## src/rtl/dmem_pkg.sv

```systemverilog
// Shared definitions for the data-memory load/store controller: funct3 codes, FSM states
// and the access legality check.
package dmem_pkg;

  localparam logic [2:0] F3_B  = 3'd0;
  localparam logic [2:0] F3_H  = 3'd1;
  localparam logic [2:0] F3_W  = 3'd2;
  localparam logic [2:0] F3_BU = 3'd4;
  localparam logic [2:0] F3_HU = 3'd5;

  typedef enum logic [1:0] {
    StIdle,
    StRead,
    StWrite,
    StResp
  } state_e;

  // Legal funct3 for the direction, and naturally aligned for the access size.
  function automatic logic access_ok(input logic we, input logic [2:0] funct3,
                                     input logic [1:0] addr_lo);
    logic ok;
    case (funct3)
      F3_B:    ok = 1'b1;
      F3_H:    ok = ~addr_lo[0];
      F3_W:    ok = (addr_lo == 2'b00);
      F3_BU:   ok = ~we;
      F3_HU:   ok = ~we & ~addr_lo[0];
      default: ok = 1'b0;
    endcase
    return ok;
  endfunction

endpackage

```

## src/rtl/dmem_access_ctrl_if.sv

```systemverilog
// CPU-side request/response bus of the data-memory load/store controller.
interface dmem_access_ctrl_if #(
  parameter int unsigned ADDR_WIDTH = 12
);
  logic                  req_valid;
  logic                  req_ready;
  logic                  req_we;
  logic [2:0]            req_funct3;
  logic [ADDR_WIDTH-1:0] req_addr;
  logic [31:0]           req_wdata;
  logic                  rsp_valid;
  logic [31:0]           rsp_rdata;
  logic                  rsp_err;

  modport master (
    output req_valid, req_we, req_funct3, req_addr, req_wdata,
    input  req_ready, rsp_valid, rsp_rdata, rsp_err
  );

  modport slave (
    input  req_valid, req_we, req_funct3, req_addr, req_wdata,
    output req_ready, rsp_valid, rsp_rdata, rsp_err
  );
endinterface

```

## src/rtl/load_extend.sv

```systemverilog
// Selects the low byte/half/word of a RAM word and sign- or zero-extends it per funct3.
module load_extend
  import dmem_pkg::*;
(
  input  logic [2:0]  funct3,
  input  logic [31:0] word,
  output logic [31:0] result
);

  always_comb begin
    result = word;
    case (funct3)
      F3_B:    result = {{24{word[7]}}, word[7:0]};
      F3_H:    result = {{16{word[15]}}, word[15:0]};
      F3_BU:   result = {24'd0, word[7:0]};
      F3_HU:   result = {16'd0, word[15:0]};
      default: result = word;
    endcase
  end

endmodule

```

## src/rtl/dmem_access_ctrl.sv

```systemverilog
// RV32I load/store initiator for a byte-addressed RAM with a combinational word read and
// full-word write; sub-word stores are done as read-modify-write.
module dmem_access_ctrl
  import dmem_pkg::*;
#(
  parameter int unsigned ADDR_WIDTH = 12
) (
  input  logic                  clk,
  input  logic                  rst,
  dmem_access_ctrl_if.slave     bus,
  output logic [ADDR_WIDTH-1:0] mem_read_addr,
  input  logic [31:0]           mem_dout,
  output logic [ADDR_WIDTH-1:0] mem_write_addr,
  output logic [31:0]           mem_din,
  output logic                  mem_write_en
);

  state_e                state_q, state_d;
  logic [ADDR_WIDTH-1:0] addr_q;
  logic                  we_q;
  logic                  err_q;
  logic [2:0]            funct3_q;
  // Holds store data on accept, then the merged word (stores) or extended result (loads).
  logic [31:0]           data_q, data_d;
  logic [31:0]           load_val;
  logic                  accept;
  logic                  req_ok;

  assign accept = bus.req_valid && (state_q == StIdle);
  assign req_ok = access_ok(bus.req_we, bus.req_funct3, bus.req_addr[1:0]);

  load_extend u_load_extend (
    .funct3 (funct3_q),
    .word   (mem_dout),
    .result (load_val)
  );

  always_ff @(posedge clk or posedge rst) begin
    if (rst) begin
      state_q <= StIdle;
    end else begin
      state_q <= state_d;
    end
  end

  always_comb begin
    state_d = state_q;
    unique case (state_q)
      StIdle: begin
        if (bus.req_valid) begin
          if (!req_ok) begin
            state_d = StResp;
          end else if (bus.req_we && (bus.req_funct3 == F3_W)) begin
            state_d = StWrite;
          end else begin
            state_d = StRead;
          end
        end
      end
      StRead:  state_d = we_q ? StWrite : StResp;
      StWrite: state_d = StResp;
      StResp:  state_d = StIdle;
      default: state_d = StIdle;
    endcase
  end

  always_comb begin
    if (we_q) begin
      data_d = (funct3_q == F3_B) ? {mem_dout[31:8], data_q[7:0]}
                                  : {mem_dout[31:16], data_q[15:0]};
    end else begin
      data_d = load_val;
    end
  end

  always_ff @(posedge clk or posedge rst) begin
    if (rst) begin
      addr_q   <= '0;
      we_q     <= 1'b0;
      err_q    <= 1'b0;
      funct3_q <= 3'd0;
      data_q   <= 32'd0;
    end else if (accept) begin
      addr_q   <= bus.req_addr;
      we_q     <= bus.req_we;
      err_q    <= ~req_ok;
      funct3_q <= bus.req_funct3;
      data_q   <= bus.req_wdata;
    end else if (state_q == StRead) begin
      data_q   <= data_d;
    end
  end

  always_comb begin
    bus.req_ready  = (state_q == StIdle) && !rst;
    bus.rsp_valid  = 1'b0;
    bus.rsp_rdata  = 32'd0;
    bus.rsp_err    = 1'b0;
    mem_read_addr  = '0;
    mem_write_addr = '0;
    mem_din        = 32'd0;
    mem_write_en   = 1'b0;
    unique case (state_q)
      StIdle: ;
      StRead: mem_read_addr = addr_q;
      StWrite: begin
        mem_write_en   = 1'b1;
        mem_write_addr = addr_q;
        mem_din        = data_q;
      end
      StResp: begin
        bus.rsp_valid = 1'b1;
        bus.rsp_err   = err_q;
        bus.rsp_rdata = (we_q || err_q) ? 32'd0 : data_q;
      end
      default: ;
    endcase
  end

endmodule

```

## src/flat_wrapper.sv

```systemverilog
// flat-port wrapper written by rule: the top's interface ports become plain ports
module dmem_access_ctrl_flat import dmem_pkg::*;
#(
  parameter int unsigned ADDR_WIDTH = 12
)
  (clk, rst, mem_read_addr, mem_dout, mem_write_addr, mem_din, mem_write_en, bus_req_valid, bus_req_we, bus_req_funct3, bus_req_addr, bus_req_wdata, bus_req_ready, bus_rsp_valid, bus_rsp_rdata, bus_rsp_err);
  dmem_access_ctrl_if #(.ADDR_WIDTH(ADDR_WIDTH)) bus_i ();
  input  logic clk;
  input  logic rst;
  output logic [ADDR_WIDTH-1:0] mem_read_addr;
  input  logic [31:0] mem_dout;
  output logic [ADDR_WIDTH-1:0] mem_write_addr;
  output logic [31:0] mem_din;
  output logic mem_write_en;
  input wire logic [$bits(bus_i.req_valid)-1:0] bus_req_valid;
  input wire logic [$bits(bus_i.req_we)-1:0] bus_req_we;
  input wire logic [$bits(bus_i.req_funct3)-1:0] bus_req_funct3;
  input wire logic [$bits(bus_i.req_addr)-1:0] bus_req_addr;
  input wire logic [$bits(bus_i.req_wdata)-1:0] bus_req_wdata;
  output wire logic [$bits(bus_i.req_ready)-1:0] bus_req_ready;
  output wire logic [$bits(bus_i.rsp_valid)-1:0] bus_rsp_valid;
  output wire logic [$bits(bus_i.rsp_rdata)-1:0] bus_rsp_rdata;
  output wire logic [$bits(bus_i.rsp_err)-1:0] bus_rsp_err;
  assign bus_i.req_valid = bus_req_valid;
  assign bus_i.req_we = bus_req_we;
  assign bus_i.req_funct3 = bus_req_funct3;
  assign bus_i.req_addr = bus_req_addr;
  assign bus_i.req_wdata = bus_req_wdata;
  assign bus_req_ready = bus_i.req_ready;
  assign bus_rsp_valid = bus_i.rsp_valid;
  assign bus_rsp_rdata = bus_i.rsp_rdata;
  assign bus_rsp_err = bus_i.rsp_err;
  dmem_access_ctrl #(.ADDR_WIDTH(ADDR_WIDTH)) u_core (.clk(clk), .rst(rst), .bus(bus_i), .mem_read_addr(mem_read_addr), .mem_dout(mem_dout), .mem_write_addr(mem_write_addr), .mem_din(mem_din), .mem_write_en(mem_write_en));
endmodule
```

## config.mk

```make
export PLATFORM = asap7
export DESIGN_NAME = dmem_access_ctrl_flat
export DESIGN_NICKNAME = d
export VERILOG_FILES = /design/src/rtl/dmem_pkg.sv /design/src/rtl/dmem_access_ctrl_if.sv /design/src/rtl/load_extend.sv /design/src/rtl/dmem_access_ctrl.sv /design/src/flat_wrapper.sv
export SDC_FILE = /design/constraint.sdc
export NUM_CORES = 1
export LEC_CHECK = 0
export BUFFER_PORTS_ARGS = -buffer_cell BUFx2_ASAP7_75t_R
export CORE_MARGIN = 2
export CORE_UTILIZATION = 56
export CORNER = WC
export CTS_BUF_LIST = BUFx8_ASAP7_75t_R BUFx16f_ASAP7_75t_R
export CTS_CLUSTER_SIZE = 10
export DETAILED_ROUTE_END_ITERATION = 10
export PLACE_DENSITY = 0.95
export SYNTH_ARGS = -nofsm -noshare
export SYNTH_HDL_FRONTEND = slang
export SYNTH_HIERARCHICAL = 1
export SYNTH_MINIMUM_KEEP_SIZE = 0
export SYNTH_SLANG_ARGS = --single-unit
```

## constraint.sdc

```tcl
# times in ps, capacitances in fF
create_clock -name clk -period 1260 [get_ports clk]
set_input_delay 252 -clock clk [delete_from_list [all_inputs] [get_ports clk]]
set_output_delay 252 -clock clk [all_outputs]
set_load 10 [all_outputs]
```

[Yosys cells after proc, flatten, opt, wreduce, memory -nomap -nowiden]
Cells that the tools add are included.
Word-level totals
  register bits: 51
  logic and storage cells: 56
Operators by class
  equality and inequality tests: 13
  multiplexer cells: 19
  bitwise operators: 4
  reduce and logical (&&, ||, !) cells: 12
Operator list (count)
  $mux W32: 6
  $pmux W32 S4: 1
  $mux W12: 2
  $mux W16: 1
  $eq A3 B3 Y1 const B: 4
  $pmux W2 S4: 1
  $eq A3 B1 Y1 const B: 2
  $logic_not A3 Y1: 2
  $mux W2: 3
  $pmux W1 S5: 1
  $eq A2 B2 Y1 const B: 2
  $logic_not A2 Y1: 2
  $mux W1: 4
  $ne A2 B2 Y1 const B: 2
  $reduce_and A2 Y1: 2
  $eq A3 B2 Y1 const B: 1
  $logic_and A1 B1 Y1: 3
  $ne A3 B3 Y1 const B: 1
  $not A1 Y1: 3
  $eq A2 B1 Y1 const B: 1
  $reduce_bool A2 Y1: 1
  $and A1 B1 Y1: 1
  $logic_not A1 Y1: 1
  $logic_or A1 B1 Y1: 1

[Longest topological paths before layout]
Gate-level depths: netlist of run 1.
  depth in word-level cells: 6
  mapped depth: 10
  mapped depth without buffers: 8

[By module]
Netlist of run 1, hierarchy kept.
By module, submodules not included
  dmem_access_ctrl: instances 1, cells each 421, area each 54.996 µm², sequential area each 19.333 µm²
  load_extend: instances 1, cells each 43, area each 4.738 µm², sequential area each 0.000 µm²

[Least setup slack after synthesis of run 1]
No wires, ideal clock.
  kind: register to output
  start: reg u_core.state_q[0]
  end: out mem_read_addr[0]
  data arrival time: 365.8 ps
  required time: 1008.0 ps
  slack: 642.2 ps
  cell stages (with the launch flop): 7
  buffers on the path: 3
  path through: DFFASRHQNx1 -> INVx3 -> BUFx12f -> NAND2x2 -> BUFx3 -> BUFx3 -> NOR2x1
Between the ends
  cells in the longest elaborated chain, start to end: 2
RTL lines
  start, declared: line dmem_access_ctrl.sv:18  | state_e state_q, state_d;
  start signal, assigned: line dmem_access_ctrl.sv:40  | state_q <= StIdle;
  start signal, assigned: line dmem_access_ctrl.sv:42  | state_q <= state_d;
  $eq A2 B1 Y1: line dmem_access_ctrl.sv:103  | unique case (state_q)
  $mux W12: line dmem_access_ctrl.sv:103
  end, declared: line flat_wrapper.sv:10  | output logic [ADDR_WIDTH-1:0] mem_read_addr;
No other way between the ends.

[Worst setup path in the final report of run 1]
  start: reg u_core.state_q[1]
  end: out mem_write_addr[11]
Between the ends
  cells in the longest elaborated chain, start to end: 2
RTL lines
  $eq A2 B2 Y1: line dmem_access_ctrl.sv:103
  $mux W12: line dmem_access_ctrl.sv:103
  end, declared: line flat_wrapper.sv:12  | output logic [ADDR_WIDTH-1:0] mem_write_addr;
No other way between the ends.

==> impl_summary.log, run 1 <==
INFO  metric ys_ff_latch = 51
INFO  metric m3_layer_wire_length_in_the_routed_design = 751 um
INFO  metric worst-path-max-fanout = 26
INFO  metric final_nets = 739
INFO  metric vias = 5007
INFO  metric area.growth.synth_to_final = 23.4%
INFO  metric cap_viol_max_count = 0
INFO  metric route.m4.wl = 226 um
INFO  metric detail_route.drc_violations = 0
INFO  metric dp.final_hpwl = 1310 um
INFO  metric post-route-min-period = 932 ps
INFO  metric clock_latency = 70 ps
INFO  metric timing.critical_path.arrival = 680 ps
INFO  metric power_leakage = 804 nW
INFO  metric number_of_setup_buffers_added_after_cts = 0
INFO  metric port_buffers = 174
INFO  metric die_w = 14.3 um
INFO  metric dpl.cell_count = 723
INFO  metric timing.slew.headroom = 18.2%
INFO  metric cts.path.max_buffers = 2
INFO  metric worst-endpoint-required = 1008 ps
INFO  metric status = complete, no violations
INFO  metric layout.core_utilization = 71.9%
INFO  metric cts_tree = done
INFO  metric fin_worst_hold_slack = 115 ps
INFO  metric gr-total-overflow = 0
INFO  metric report.final.setup_viol = 0
INFO  metric detail_route.wl_per_cell = 2.21 um
INFO  metric totalWireLength = 1610 um
INFO  metric fmax = 1.07 GHz
INFO  metric antenna_left = 0
INFO  metric grt_pass1_wl = 2490 um
INFO  metric class_of_the_most_critical_hold_timing_path = reg -> reg
INFO  metric htree_levels = 2
INFO  metric slowest_delay = 145 ps
INFO  metric fin_skew = 4.57 ps
INFO  metric dieArea = 205 sq um
INFO  metric cp_top_family = buffers and inverters
INFO  metric dr.pass1.iters = 4
INFO  metric core-area = 102 sq um
INFO  metric peakVddDrop = 0.00195 V
INFO  metric cts_root_buffer = BUFx8_ASAP7_75t_R
INFO  metric routedLengthm2 = 485 um
INFO  metric yosys.cell_types.count = 32
INFO  metric clkSlewWorstSetupHoldPaths = 29 ps
INFO  metric worst_path_most_repeated_cell = BUFx2_ASAP7_75t_R
INFO  metric path_buf_inv = 4
INFO  metric drt-vias-per-instance = 6.85
INFO  metric dpl-instance-area = 72.4 sq um
INFO  metric sequential_cell_area = 19.3 sq um
INFO  metric cts_made_buffers = 5
INFO  metric cell_by_cell_trace_of_the_critical_path = BUFx2 -> INVx1 -> NAND2x1 -> BUFx2 -> NOR2x1 -> BUFx2
INFO  metric syn-cell-area = 59.7 sq um
INFO  metric gp_congestion = 0.603
INFO  metric setup_slack = 328 ps
INFO  metric first_global_vias = 4732
INFO  metric tightestPinTransition = 262 ps
INFO  metric count_of_antenna_diodes_in_the_layout = 0
INFO  metric yosysSeqAreaShare = 32.4%
INFO  metric synthSimpleGateAreaFrac = 27.4%
INFO  metric synthesis.area_per_instance = 0.129 sq um
INFO  metric power.density = 5170 nW/um^2
INFO  metric post_synth_xor_area_fraction = 0%
INFO  metric synth_ff_type = DFFASRHQNx1_ASAP7_75t_R
INFO  metric rrSetupSlack = 683 ps
INFO  metric postCtsResizedCells = 0
INFO  metric slew_viol_final = 0
INFO  metric synth_compound_area_share = 27.9%
INFO  metric dpl_worst_slack = 417 ps
INFO  metric post_route_insts_no_fill = 731
INFO  metric hold_viol = 0
INFO  metric yosys.area_share.adder = 0%
INFO  metric io_pins = 175
INFO  metric clock-sinks = 51
INFO  metric finish.instance_area = 73.7 sq um
INFO  metric cp_slowest_cell = INVx1_ASAP7_75t_R
INFO  metric area_of_combinational_cells_with_multiple_inputs = 33.0 sq um
INFO  metric detail_route.iter0.violations = 117
INFO  metric initial_utilization = 58.3%
INFO  metric crit_type = reg -> out
INFO  metric setup-tns-final = 0 ps
INFO  metric grtUsageTotal = 9.16%
INFO  metric fin_crit_sh = 74.0%
INFO  metric die_height = 14.3 um
INFO  metric num-fill-cells = 553
INFO  metric critPathLaunchType = flop
INFO  metric total_power = 0.381 mW
INFO  metric cts-hold-fix-buffers = 0
INFO  metric final_layout_size_suffix_gt1_share = 47.6%
INFO  metric yosysWarningCount = 34
INFO  metric netlist_instances = 464
INFO  metric grt_start_max_net_pins = 40
INFO  metric synth_comb_area_leader = compound AO/OA/AOI/OAI gates
INFO  metric synth_async_sr_flop_share = 100%
INFO  metric row_count = 37
INFO  metric crit_path_end_kind = primary output
INFO  metric rsz0062_at_grt = false
## registers in the layout (all words and copies together) (netlist names)
| name | flops |
|---|---|
| u_core/err_q | 1 |
| u_core/we_q | 1 |
| u_core/state_q | 2 |
| u_core/addr_q | 12 |
| u_core/funct3_q | 3 |
| u_core/data_q | 32 |
## cell usage after synthesis, types with 2 or more instances
cell	number	share of area (%)
AND2x2_ASAP7_75t_R	19	2.8
AND3x1_ASAP7_75t_R	25	3.7
AO21x1_ASAP7_75t_R	59	8.6
AO21x2_ASAP7_75t_R	8	1.4
AO22x1_ASAP7_75t_R	25	5.5
AO22x2_ASAP7_75t_R	8	2.0
BUFx12f_ASAP7_75t_R	5	2.2
BUFx2_ASAP7_75t_R	25	3.1
BUFx3_ASAP7_75t_R	10	1.5
BUFx6f_ASAP7_75t_R	6	1.5
DFFASRHQNx1_ASAP7_75t_R	51	32
INVx1_ASAP7_75t_R	51	3.7
INVx3_ASAP7_75t_R	2	0.24
NAND2x1_ASAP7_75t_R	24	3.5
NOR2x1_ASAP7_75t_R	37	5.4
NOR2x2_ASAP7_75t_R	31	7.6
OA211x2_ASAP7_75t_R	24	4.7
OA21x2_ASAP7_75t_R	20	3.4
OAI21x1_ASAP7_75t_R	9	1.8
OR2x2_ASAP7_75t_R	4	0.59
OR3x1_ASAP7_75t_R	10	1.5
## power breakdown
| part | total, mW | internal (mW) | switching (mW) |
|---|---|---|---|
| logic | 0.268 | 0.0952 | 0.172 |
| registers | 0.0862 | 0.0660 | 0.0201 |
| clock network | 0.0264 | 0.0134 | 0.0130 |
## worst reg2reg max path, delay by kind of cell (launching register included)
family	cells	stage delay, ps
flops	1	88
buf+inv	2	222
compound gates	3	171
simple gates	1	63
## worst paths after layout
check                             startpoint            endpoint  cells after the start
setup / recovery           u_core/state_q[1]  mem_write_addr[11]                      6
hold / removal              u_core/addr_q[3]    u_core/addr_q[3]                      2
setup reg to reg           u_core/state_q[0]   u_core/data_q[10]                      6
hold reg to reg             u_core/addr_q[3]    u_core/addr_q[3]                      2
max in group asynchronous                rst  u_core/funct3_q[2]                      3
min in group asynchronous                rst   u_core/addr_q[11]                      2
## routing by layer
layer	global-route usage, %	share of wire (%)
M2	18.3	30
M3	17.7	47
M4	4.11	14
M5	4.86	8.9
M6	0	0
M7	0.221	0.25
## logic make-up after synthesis
logic type | Yosys count
other cells | 1
simple gates | 157
compound gates | 155
buf+inv | 100
flops | 51
## layout by cell type, fill, tap and decap left out
cell type and n:
OA211x2_ASAP7_75t_R 24, INVx4_ASAP7_75t_R 1, OR5x1_ASAP7_75t_R 1, AND3x4_ASAP7_75t_R 1, AND2x2_ASAP7_75t_R 19, OAI21x1_ASAP7_75t_R 9
AO31x2_ASAP7_75t_R 1, OR2x2_ASAP7_75t_R 4, AO21x1_ASAP7_75t_R 59, INVx5_ASAP7_75t_R 1, NOR2x2_ASAP7_75t_R 31, NAND2x2_ASAP7_75t_R 1
NAND2x1_ASAP7_75t_R 24, NOR3x2_ASAP7_75t_R 1, TIEHIx1_ASAP7_75t_R 51, BUFx8_ASAP7_75t_R 6, INVx3_ASAP7_75t_R 2, AND3x1_ASAP7_75t_R 25
AND5x2_ASAP7_75t_R 1, NAND3x2_ASAP7_75t_R 1, INVx2_ASAP7_75t_R 2, DFFASRHQNx1_ASAP7_75t_R 51, AOI21x1_ASAP7_75t_R 1, NOR2x1_ASAP7_75t_R 37
BUFx5_ASAP7_75t_R 1, AO22x1_ASAP7_75t_R 25, OR4x1_ASAP7_75t_R 1, BUFx2_ASAP7_75t_R 180, INVx1_ASAP7_75t_R 50, AO22x2_ASAP7_75t_R 8
OA21x2_ASAP7_75t_R 20, AO21x2_ASAP7_75t_R 8, OR3x1_ASAP7_75t_R 10
## final cells by class
type,count,area share [%]
clock buffer,6,1.42
clock inverter,2,0.257
inverter,54,3.32
multi-input combinational,312,44.8
sequential,51,26.2
tap,74,2.93
tie,51,3.03
timing repair buffer,181,18.0
(Power assumes the default switching activity.)
==> inputs of run 2 (changes only) <==
--- a/config.mk
+++ b/config.mk
@@ -7,12 +7,12 @@
 export LEC_CHECK = 0
 export BUFFER_PORTS_ARGS = -buffer_cell BUFx2_ASAP7_75t_R
 export CORE_MARGIN = 2
-export CORE_UTILIZATION = 56
+export CORE_UTILIZATION = 52
 export CORNER = WC
 export CTS_BUF_LIST = BUFx8_ASAP7_75t_R BUFx16f_ASAP7_75t_R
 export CTS_CLUSTER_SIZE = 10
 export DETAILED_ROUTE_END_ITERATION = 10
-export PLACE_DENSITY = 0.95
+export PLACE_DENSITY = 0.94
 export SYNTH_ARGS = -nofsm -noshare
 export SYNTH_HDL_FRONTEND = slang
 export SYNTH_HIERARCHICAL = 1
==> constraint.sdc (replaced) <==
# times in ps, capacitances in fF
create_clock -name clk -period 880 [get_ports clk]
set_input_delay 176 -clock clk [delete_from_list [all_inputs] [get_ports clk]]
set_output_delay 176 -clock clk [all_outputs]
set_load 10 [all_outputs]
==> run 2 against run 1 <==
Effect of this change: cell count grew 0.68%; critical path depth shrank 1; die area grew 5.5%; sequential share of layout area shrank 0.067 points; global-route usage shrank 0.46 points.
==> impl_summary.log, run 2 (synthesized netlist as in run 1, its figures left out) <==
INFO  metric status = complete, no violations
INFO  metric cp_slowest_cell = DFFASRHQNx1_ASAP7_75t_R
INFO  metric antenna_left = 0 (unchanged)
INFO  metric first_global_vias = 4654 (-1.6%)
INFO  metric peakVddDrop = 0.00304 V (+56%)
INFO  metric class_of_the_most_critical_hold_timing_path = reg -> reg
INFO  metric worst-endpoint-required = 704 ps (-304 ps)
INFO  metric grt_start_max_net_pins = 40 (unchanged)
INFO  metric power.density = 7380 nW/um^2 (+43%)
INFO  metric layout_common_cells = BUFx2_ASAP7_75t_R, AO21x1_ASAP7_75t_R, DFFASRHQNx1_ASAP7_75t_R, TIEHIx1_ASAP7_75t_R, INVx1_ASAP7_75t_R
INFO  metric crit_type = reg -> out
INFO  metric port_buffers = 174 (unchanged)
INFO  metric vias = 4967 (-0.80%)
INFO  metric slew_viol_final = 0 (unchanged)
INFO  metric fin_skew = 4.32 ps (-0.249 ps)
INFO  metric largest_register_ffs = 32 (unchanged)
INFO  metric worst-path-max-fanout = 32 (+23%)
INFO  metric timing.critical_path.arrival = 587 ps (-93 ps)
INFO  metric io_pins = 175 (unchanged)
INFO  metric cts_root_buffer = BUFx8_ASAP7_75t_R
INFO  metric die_height = 14.7 um (+2.7%)
INFO  metric largest-register = u_core/data_q
INFO  metric post-route-min-period = 763 ps
INFO  metric grt_pass1_wl = 2440 um (-1.9%)
INFO  metric number_of_setup_buffers_added_after_cts = 0 (unchanged)
INFO  metric gp_congestion = 0.563 (-6.7%)
INFO  metric cap_viol_max_count = 0 (unchanged)
INFO  metric route.m4.wl = 187 um (-17%)
INFO  metric count_of_antenna_diodes_in_the_layout = 0 (unchanged)
INFO  metric clock-sinks = 51 (unchanged)
INFO  metric row_count = 39 (+5.4%)
INFO  metric most_frequent_standard_cell_in_the_layout_excluding_fill_and_tap_cells = BUFx2_ASAP7_75t_R
INFO  metric final_layout_size_suffix_gt1_share = 47.7% (+0.080 points)
INFO  metric cts_tree = done
INFO  metric die_w = 14.7 um (+2.7%)
INFO  metric dp.final_hpwl = 1320 um (+0.59%)
INFO  metric tightestPinTransition = 254 ps (-7.93 ps)
INFO  metric htree_levels = 2 (unchanged)
INFO  metric slowest_delay = 172 ps (+28 ps)
INFO  metric hold_viol = 0 (unchanged)
INFO  metric clock_latency = 71 ps (about the same)
INFO  metric power_leakage = 805 nW (+0.11%)
INFO  metric cts.path.max_buffers = 2 (unchanged)
INFO  metric postCtsResizedCells = 0 (unchanged)
INFO  metric fin_worst_hold_slack = 116 ps (+0.922 ps)
INFO  metric timing.slew.headroom = 20.7% (+2.5 points)
INFO  metric largest_registers = u_core/data_q: 32 flops, u_core/addr_q: 12 flops, u_core/funct3_q: 3 flops
INFO  metric cts_made_buffers = 5 (unchanged)
INFO  metric m3_layer_wire_length_in_the_routed_design = 758 um (+0.93%)
INFO  metric drt-vias-per-instance = 6.75 (-1.5%)
INFO  metric dr.pass1.iters = 3 (-1)
INFO  metric routedLengthm2 = 499 um (+2.9%)
INFO  metric clkSlewWorstSetupHoldPaths = 29 ps (about the same)
INFO  metric area.growth.synth_to_final = 23.7%
INFO  metric core-area = 112 sq um (+9.3%)
INFO  metric crit_path_end_kind = primary output
INFO  metric fmax = 1.31 GHz
INFO  metric layout.core_utilization = 66.0% (-5.9 points)
INFO  metric initial_utilization = 53.3% (-5.0 points)
INFO  metric detail_route.drc_violations = 0 (unchanged)
INFO  metric detail_route.iter0.violations = 101 (-14%)
INFO  metric critPathLaunchType = flop
INFO  metric setup-tns-final = 0 ps (unchanged)
INFO  metric final_nets = 740 (+0.14%)
INFO  metric rsz0062_at_grt = false
INFO  metric report.final.setup_viol = 0 (unchanged)
INFO  metric gr-total-overflow = 0 (unchanged)
INFO  metric totalWireLength = 1600 um (-0.68%)
INFO  metric cts-hold-fix-buffers = 0 (unchanged)
INFO  metric fin_crit_sh = 86.7%
INFO  metric grtUsageTotal = 8.71% (-0.46 points)
INFO  metric detail_route.wl_per_cell = 2.18 um (-1.4%)
INFO  metric dieArea = 217 sq um (+5.5%)
INFO  metric cell_by_cell_trace_of_the_critical_path = OR2x2 -> OR3x1 -> BUFx5 -> NOR2x2 -> BUFx2
==> run 2: changes by cell type in the layout (fill, tap and decap cells not counted) <==
cell and delta:
BUFx2_ASAP7_75t_R +1
==> run 2: final cells by class <==
class	count	area [sq um]
clock buffer	6	1.05
clock inverter	2	0.190
fill	614	38.1
inverter	54	2.45
multi-input combinational	312	33.0
sequential	51	19.3
tap	78	2.27
tie	51	2.23
timing repair buffer	182	13.3
==> run 2: metal layers <==
| metal | up-vias | global-route usage [%] |
|---|---|---|
| M1 | 1882 | - |
| M2 | 2556 | 17.2 |
| M3 | 406 | 17.7 |
| M4 | 121 | 2.92 |
| M5 | 2 | 4.79 |
| M6 | 0 | 0 |
| M7 | - | 0 |
==> run 2: final timing paths <==
path	from	slack (ps)	cells after the start	end
setup reg to reg	u_core/state_q[1]	286	5	u_core/funct3_q[2]
max in group asynchronous	rst	560	3	u_core/data_q[26]
min in group asynchronous	rst	141	2	u_core/addr_q[10]
hold reg to reg	u_core/addr_q[5]	116	2	u_core/addr_q[5]
setup / recovery	u_core/state_q[0]	117	5	bus_rsp_rdata[8]
hold / removal	u_core/addr_q[5]	116	2	u_core/addr_q[5]
==> run 2: power by group <==
group / internal [mW] / switching (mW)
logic: 0.137 / 0.242
registers: 0.0945 / 0.0336
clock network: 0.0192 / 0.0181
==> run 2: stage by stage <==
stage	instance area (sq um)	instances	worst slack [ps]	power, mW
CTS	73.9	736	130	0.547
global placement	72.6	728	225	0.504
finish	73.9	736	117	0.545
detailed placement	72.6	728	212	0.509
floorplan	61.9	514	338	0.465
global route	73.9	736	101	0.564
==> run 2: critical path: cells and delay by family (launching register included) <==
kind / cells / cell delay (ps)
simple gates: 3 / 142
buf+inv: 2 / 153
flops: 1 / 172
